===== src/rtl/key_counter_top.sv =====
// Debounced three-key up/down counter driving four LEDs and one hex digit of a
// common-anode seven-segment display.
module key_counter_top #(
  parameter int unsigned DEBOUNCE_CYCLES = 4
) (
  input  logic       sys_clk,
  input  logic       sys_rst_n,
  input  logic       E,
  input  logic       F,
  input  logic       G,
  output logic       A,
  output logic       B,
  output logic       C,
  output logic       D,
  output logic       CA,
  output logic       CB,
  output logic       CC,
  output logic       CD,
  output logic       CE,
  output logic       CF,
  output logic       CG,
  output logic       DP,
  output logic [7:0] AN
);

  localparam int unsigned CntW = (DEBOUNCE_CYCLES > 1) ? $clog2(DEBOUNCE_CYCLES) : 1;
  localparam logic [CntW-1:0] CntMax = CntW'(DEBOUNCE_CYCLES - 1);

  // Key channel index: 0 = E (clear), 1 = F (down), 2 = G (up).
  logic [2:0]      key_raw;
  logic [2:0]      s1_q, s2_q;
  logic [2:0]      deb_q, deb_d;
  logic [2:0]      deb_prev_q;
  logic [2:0]      pulse_q, pulse_d;
  logic [CntW-1:0] cnt_q [3];
  logic [CntW-1:0] cnt_d [3];
  logic [3:0]      count_q, count_d;
  logic [6:0]      seg;

  assign key_raw = {G, F, E};

  always_comb begin
    deb_d = deb_q;
    for (int i = 0; i < 3; i++) begin
      cnt_d[i] = cnt_q[i];
      if (s2_q[i] == deb_q[i]) begin
        cnt_d[i] = '0;
      end else if (cnt_q[i] == CntMax) begin
        deb_d[i] = s2_q[i];
        cnt_d[i] = '0;
      end else begin
        cnt_d[i] = cnt_q[i] + 1'b1;
      end
    end
    pulse_d = deb_q & ~deb_prev_q;
  end

  always_ff @(posedge sys_clk or negedge sys_rst_n) begin
    if (!sys_rst_n) begin
      s1_q       <= '0;
      s2_q       <= '0;
      deb_q      <= '0;
      deb_prev_q <= '0;
      pulse_q    <= '0;
      for (int i = 0; i < 3; i++) cnt_q[i] <= '0;
    end else begin
      s1_q       <= key_raw;
      s2_q       <= s1_q;
      deb_q      <= deb_d;
      deb_prev_q <= deb_q;
      pulse_q    <= pulse_d;
      for (int i = 0; i < 3; i++) cnt_q[i] <= cnt_d[i];
    end
  end

  // Clear dominates; simultaneous up and down cancel.
  always_comb begin
    count_d = count_q;
    if (pulse_q[0]) begin
      count_d = 4'd0;
    end else if (pulse_q[2] && !pulse_q[1]) begin
      count_d = count_q + 4'd1;
    end else if (pulse_q[1] && !pulse_q[2]) begin
      count_d = count_q - 4'd1;
    end
  end

  always_ff @(posedge sys_clk or negedge sys_rst_n) begin
    if (!sys_rst_n) begin
      count_q <= 4'd0;
    end else begin
      count_q <= count_d;
    end
  end

  // Active-low segments, bit order {a,b,c,d,e,f,g}.
  always_comb begin
    seg = 7'b1111111;
    case (count_q)
      4'h0: seg = 7'b0000001;
      4'h1: seg = 7'b1001111;
      4'h2: seg = 7'b0010010;
      4'h3: seg = 7'b0000110;
      4'h4: seg = 7'b1001100;
      4'h5: seg = 7'b0100100;
      4'h6: seg = 7'b0100000;
      4'h7: seg = 7'b0001111;
      4'h8: seg = 7'b0000000;
      4'h9: seg = 7'b0000100;
      4'hA: seg = 7'b0001000;
      4'hB: seg = 7'b1100000;
      4'hC: seg = 7'b0110001;
      4'hD: seg = 7'b1000010;
      4'hE: seg = 7'b0110000;
      4'hF: seg = 7'b0111000;
      default: seg = 7'b1111111;
    endcase
  end

  assign {A, B, C, D}                  = count_q;
  assign {CA, CB, CC, CD, CE, CF, CG}  = seg;
  assign DP                            = 1'b1;
  assign AN                            = 8'b1111_1110;

endmodule


===== config.mk =====
export PLATFORM = asap7
export DESIGN_NAME = key_counter_top
export DESIGN_NICKNAME = d
export VERILOG_FILES = /design/src/rtl/key_counter_top.sv
export SDC_FILE = /design/constraint.sdc
export NUM_CORES = 1
export LEC_CHECK = 0
export ABC_AREA = 0
export BUFFER_PORTS_ARGS = -buffer_cell BUFx2_ASAP7_75t_R
export CAP_MARGIN = 20
export CORE_MARGIN = 1
export CORE_UTILIZATION = 45
export CORNER = TC
export CTS_BUF_LIST = BUFx4_ASAP7_75t_R
export CTS_CLUSTER_DIAMETER = 10
export DETAILED_ROUTE_END_ITERATION = 10
export PLACE_DENSITY = 0.71
export SLEW_MARGIN = 10
export SYNTH_ARGS = -nofsm -noshare
export SYNTH_HDL_FRONTEND = slang
export SYNTH_SLANG_ARGS = --single-unit

===== constraint.sdc =====
# times in ps, capacitances in fF
create_clock -name sys_clk -period 190 [get_ports sys_clk]
set_input_delay 9.5 -clock sys_clk [delete_from_list [all_inputs] [get_ports sys_clk]]
set_output_delay 9.5 -clock sys_clk [all_outputs]
set_load 0.5 [all_outputs]

==> results.toml, run 1 <==
[setup_path]
crit_chain = "XNOR2x2 > AND2x2 > AO21x1 > AO21x1 > BUFx3"
cp.arrival_ps = 258
slowest_delay_ps = 82
end_kind = "output pin"
crit_top_cell = "AO21x1"
cp-start-kind = "flip-flop"
r2r_end = "count_q[3]"
worst-r2r-setup-slack_ps = -46
worstSetupPathType = "flip-flop to output pin"
path_max_fanout = 5
r2r_start = "count_q[2]"
cp_slowest_cell = "DFFASRHQNx1"
crit_required_ps = 181
reg2regPathDepth = 6

[yosys]
synth.distinct_cells = 28
syn_inst = 129
synth_seq_cells = 25
synth_warnings = 1
synth.cell_area_um2 = 19.3
synth_area_per_cell_um2 = 0.150
synth_seq_area_share_pct = 49.1

[global_routing]
grt_first_pass_wirelength_um = 499
grt_pass1_vias = 1242
grt_max_degree = 26
overflow = 0
grt_usage_pct = 5.32

[clock_network]
numCtsBuffers = 3
h-tree-depth = 1
cts_root_buf = "BUFx4"
cts_tree = "built"
path_clk_slew_ps = 25
clkSinkCount = 25
clock_latency_ps = 53
clock_path_buffers = 2

[timing]
fin_crit_ps = 268
fin_hold_ws_ps = -0.946
layout_setup_ws_ps = -77.5
hold_violations = 7
skew_ps = 2.73
grt_setup_unrepaired = "true"
finalSetupViolCount = 15
worst_pin_slew_ps = 105
fmax_mhz = 3740
fin_crit_sh_pct = 141
maxSlewHeadroom_pct = 67.1
slew_viol_final = 0

[floorplanning]
die_h_um = 8.55
num_rows = 23
start_util_pct = 48.0
die_width_um = 8.55
io_pins = 25
core_um2 = 40.2
die_area_um2 = 73.1

[place]
portBuffers = 15
hpwl_um = 217
dp_slack_ps = -26.2
dp_cells = 224
gp_congestion = 0.478
placed_cell_area_um2 = 23.5

[status]
outcome = "finished, violations left"
violations = "hold timing, setup timing"

[power]
p_per_area_nw_per_um2 = 33800
irDropWorstVdd_uv = 10700
leakagePower_nw = 20.7

[route]
dr_total_vias = 1273
drcViolationCount = 0
wire_per_inst_um = 1.21
antenna_left = 0
via_per_inst = 5.15
drtPass1Iterations = 3
routed_wl_um = 299
drtIter0Drc = 45

[cells_and_area]
layout-drive-gt1-share_pct = 46.3
multi_input_area_um2 = 8.08
regArea_um2 = 9.48
syn_to_final_growth_pct = 38.1
final_cell_mix = "33 x TIEHIx1, 25 x DFFASRHQNx1, 18 x BUFx6f"
fill_cells = 206
finish.instance_area_um2 = 26.7
final_common_cell = "TIEHIx1"
diodes = 0
layout.cells.non_filler = 247
finalNetCount = 207

[hold_path]
hp-class = "input pin to asynchronous set/reset pin"

[job]
cap_violations = 0
-- cell usage after synthesis --
library cell | n | area, um2
INVx2 | 1 | 0.0583
MAJx2 | 1 | 0.131
AO22x1 | 1 | 0.131
AO32x1 | 1 | 0.117
DFFASRHQNx1 | 25 | 9.48
AND4x2 | 1 | 0.117
BUFx3 | 3 | 0.262
INVx1 | 9 | 0.394
XOR2x2 | 7 | 1.12
NAND2x1 | 2 | 0.175
AND2x4 | 1 | 0.146
INVx4 | 2 | 0.175
OR4x2 | 1 | 0.117
AND4x1 | 4 | 0.408
AOI21x1 | 4 | 0.467
NOR2x1 | 9 | 0.787
XNOR2x2 | 3 | 0.481
AND2x2 | 13 | 1.14
TIEHIx1 | 1 | 0.0437
TIELOx1 | 1 | 0.0437
NOR3x1 | 1 | 0.160
OR2x2 | 1 | 0.0875
AND3x1 | 7 | 0.612
OA211x2 | 1 | 0.117
AO21x1 | 13 | 1.14
BUFx2 | 9 | 0.656
BUFx4f | 2 | 0.233
OA21x2 | 5 | 0.510
-- per-stage QoR --
| step | setup TNS [ps] | hold slack, ps | utilization [%] | total power, mW |
|---|---|---|---|---|
| 3_5_place_dp | -114 | 15.0 | 58.4 | 0.733 |
| 2_1_floorplan | -26.0 | -11.7 | - | 0.618 |
| 4_1_cts | -597 | 0.566 | 64.5 | 0.870 |
| 3_3_place_gp | -95.9 | 14.9 | 58.4 | 0.727 |
| 5_1_grt | -687 | 2.78 | 66.2 | 0.933 |
| 6_report | -604 | -0.946 | 66.2 | 0.902 |
-- critical path: cells and delay by family, from the launching register on --
| family | cells | cell delay (ps) |
|---|---|---|
| flops | 1 | 82 |
| simple gates | 1 | 19 |
| compound gates | 2 | 43 |
| buf+inv | 1 | 18 |
| xor+xnor | 1 | 43 |
-- registers in the layout, indices dropped and copies added, names as in the netlist --
register and cells:
cnt_q 6, s1_q 3, s2_q 3, deb_q 3
count_q 4, pulse_q 3, deb_prev_q 3
-- report_power, final --
group | switching (mW) | leakage, nW | internal, mW | total (mW)
clock network | 0.0423 | 0.477 | 0.0380 | 0.0803
registers | 0.0437 | 4.31 | 0.221 | 0.265
logic | 0.203 | 16.0 | 0.354 | 0.557
total | 0.289 | 20.7 | 0.613 | 0.902
-- worst max path at each step --
stage	cells after the start	endpoint	startpoint	slack [ps]
floorplan	5	count_q[1]	count_q[0]	-9
global placement	5	CD	count_q[2]	-23
detailed placement	5	CD	count_q[2]	-26
CTS	5	CA	count_q[2]	-78
global route	5	CA	count_q[2]	-85
finish	5	CA	count_q[2]	-78
-- kinds of logic (layout without fill, tap and decap cells) --
| logic type | count (synthesis) | after routing | synth area share (%) |
|---|---|---|---|
| AO/OA/AOI/OAI | 25 | 25 | 12.8 |
| XOR/XNOR | 10 | 10 | 8.31 |
| adder cells (fa/ha/maj) | 1 | 1 | 0.680 |
| buffers and inverters | 26 | 66 | 9.21 |
| flip-flops | 25 | 25 | 49.1 |
| other | 2 | 34 | 0.453 |
| AND/OR/NAND/NOR | 40 | 40 | 19.4 |
-- layout make-up --
cell class | count | area share, %
clock buffers | 4 | 1.53
inverters | 12 | 2.46
multi-input cells | 76 | 30.3
flip-flops and latches | 25 | 35.6
well taps | 46 | 5.03
tie cells | 34 | 5.58
repair buffers | 50 | 19.5
-- layer usage --
metal	wire length, um	track usage, %	up-vias
M3	157	12.1	46
M2	107	10.6	701
M6	0	0	0
M5	8	1.24	0
M4	26	1.83	8
M1	-	-	518
M7	0	0	-
-- timing repair --
action | CTS | global route
pin swaps | 11 | 2
resized for setup | 21 | 18
hold buffers | 11 | 0
endpoints found under the hold margin | 28 | 0
setup endpoints to repair | 14 | 15
setup buffers | 6 | 4
(Power assumes the default switching activity.)
==> inputs of run 2 (changes only) <==
--- a/config.mk
+++ b/config.mk
@@ -11,3 +11,3 @@
 export CORE_MARGIN = 1
-export CORE_UTILIZATION = 45
+export CORE_UTILIZATION = 52
 export CORNER = TC
@@ -16,3 +16,3 @@
 export DETAILED_ROUTE_END_ITERATION = 10
-export PLACE_DENSITY = 0.71
+export PLACE_DENSITY = 0.8
 export SLEW_MARGIN = 10
==> constraint.sdc (replaced) <==
# times in ps, capacitances in fF
create_clock -name sys_clk -period 190 [get_ports sys_clk]
set_input_delay 28.5 -clock sys_clk [delete_from_list [all_inputs] [get_ports sys_clk]]
set_output_delay 28.5 -clock sys_clk [all_outputs]
set_load 0.5 [all_outputs]
==> run 2 against run 1 <==
Compared with the run above:
- the flow finishes with violations (setup timing)
- sequential share of layout area rose by 1.0 points
- combinational power down 3%
- setup slack got worse by 14 ps
- largest cell class unchanged
- final area decreased by 2.8%
==> results.toml, run 2 (synthesis results as in run 1) <==
[cells_and_area]
syn_to_final_growth_pct = 34.2
finalNetCount = 203
fill_cells = 179
largest_reg_flops = 6
final_util_pct = 72.1
layout.cells.non_filler = 241
final_common_cell = "TIEHIx1"
regMostFlops = "cnt_q"
final_cell_mix = "33 x TIEHIx1, 25 x DFFASRHQNx1, 17 x BUFx3"
reg_top3 = "cnt_q: 6 flops, count_q: 4 flops"
diodes = 0
layout-drive-gt1-share_pct = 44.7

[clock_network]
path_clk_slew_ps = 26
clock_latency_ps = 53
clkSinkCount = 25
numCtsBuffers = 3
clock_path_buffers = 2
cts_tree = "built"
cts_root_buf = "BUFx4"
h-tree-depth = 1

[global_routing]
grtUsagem2_pct = 11.3
busiest_layer = "M3"
grt_first_pass_wirelength_um = 527
grt_usage_pct = 6.17
grt_max_degree = 26
grt_pass1_vias = 1260
grt.m4_usage_pct = 1.62
use_m3_pct = 14.7
overflow = 0

[setup_path]
reg2regPathDepth = 8
crit_required_ps = 162
r2r_end = "count_q[3]"
path_max_fanout = 6
r2r_start = "count_q[2]"
end_kind = "output pin"
cp.arrival_ps = 253
worst-r2r-setup-slack_ps = -78
cp-startpoint = "count_q[2]"
worstSetupPathType = "flip-flop to output pin"
cp-start-kind = "flip-flop"

[floorplanning]
die_width_um = 8.09
num_rows = 22
start_util_pct = 53.7
io_pins = 25
die_h_um = 8.09
core_um2 = 35.9
die_area_um2 = 65.5

[power]
irDropWorstVdd_uv = 10200
leakagePower_nw = 19.6
p_per_area_nw_per_um2 = 33900
finalPower_mw = 0.879

[status]
outcome = "finished, violations left"
violations = "setup timing"

[route]
drtPass1Iterations = 2
wire_per_inst_um = 1.31
routed_wl_um = 316
via_per_inst = 5.39
drcViolationCount = 0
antenna_left = 0
drtIter0Drc = 23
dr_total_vias = 1300

[timing]
hold_violations = 0
fmax_mhz = 3550
grt_setup_unrepaired = "true"
finalSetupViolCount = 14
slew_viol_final = 0
skew_ps = 2.72
worst_pin_slew_ps = 107
fin_crit_sh_pct = 148
fin_crit_ps = 282
layout_setup_ws_ps = -91.6
maxSlewHeadroom_pct = 66.5

[place]
dp_cells = 220
hpwl_um = 234
portBuffers = 15
gp_congestion = 0.479

[job]
cap_violations = 0

[hold_path]
hp-class = "input pin to asynchronous set/reset pin"
-- run 2: changes by cell type in the layout (fill, tap and decap cells not counted), sizes merged --
cell / before / now
BUF: 54 / 49
INV: 12 / 13
-- run 2: worst max-delay path: stages, from the launching register on --
cell and delay (ps):
DFFASRHQNx1 74, BUFx6f 30, BUFx6f 19, AND2x4 18, AO21x1 20, AO21x1 21
BUFx3 17
-- run 2: where the power goes --
group | switching (mW) | internal [mW] | leakage, nW
logic | 0.206 | 0.335 | 14.9
registers | 0.0427 | 0.221 | 4.31
clock network | 0.0449 | 0.0302 | 0.409
total | 0.293 | 0.586 | 19.6
-- run 2: worst max path at each step --
stage	to	slack (ps)	cells past startpoint
after floorplan	CD	-14	4
after global placement	CG	-29	6
after detailed placement	CG	-34	6
after CTS	CA	-90	6
after global routing	CA	-99	6
final	CA	-92	6
-- run 2: what timing repair did --
item                                   in CTS  in global routing
endpoints found under the hold margin      28                  0
cloned                                      1                  0
setup buffers                               6                  3
setup endpoints to repair                  14                 15
pin swaps                                   7                  5
hold buffers                                7                  0
resized for setup                          16                  4
-- run 2: stage by stage --
stage	setup WS [ps]	hold slack [ps]	cell area, um2	TNS [ps]
floorplan	-14.3	7.34	20.8	-87.5
global placement	-29.3	33.9	23.4	-207
detailed placement	-34.5	34.0	23.4	-235
CTS	-90.3	4.11	25.5	-848
global route	-98.7	4.32	25.9	-949
finish	-91.6	1.58	25.9	-864
-- run 2: layout make-up --
cell class	instances	area, um2	area share (%)
Multi-Input combinational cell	76	8.08	31.2
Inverter	12	0.700	2.70
Tap cell	44	1.28	4.95
Sequential cell	25	9.48	36.6
Clock inverter	1	0.0583	0.225
Timing Repair Buffer	46	4.52	17.4
Tie cell	34	1.49	5.74
Clock buffer	3	0.306	1.18
-- run 2: routing by layer --
layer  up-vias  wire, um  share of wire (%)
M3          65       179                 57
M6           0         0                  0
M7           -         0                  0
M1         510         -                  -
M5           0         9                2.8
M4          11        23                7.3
M2         714       103                 33
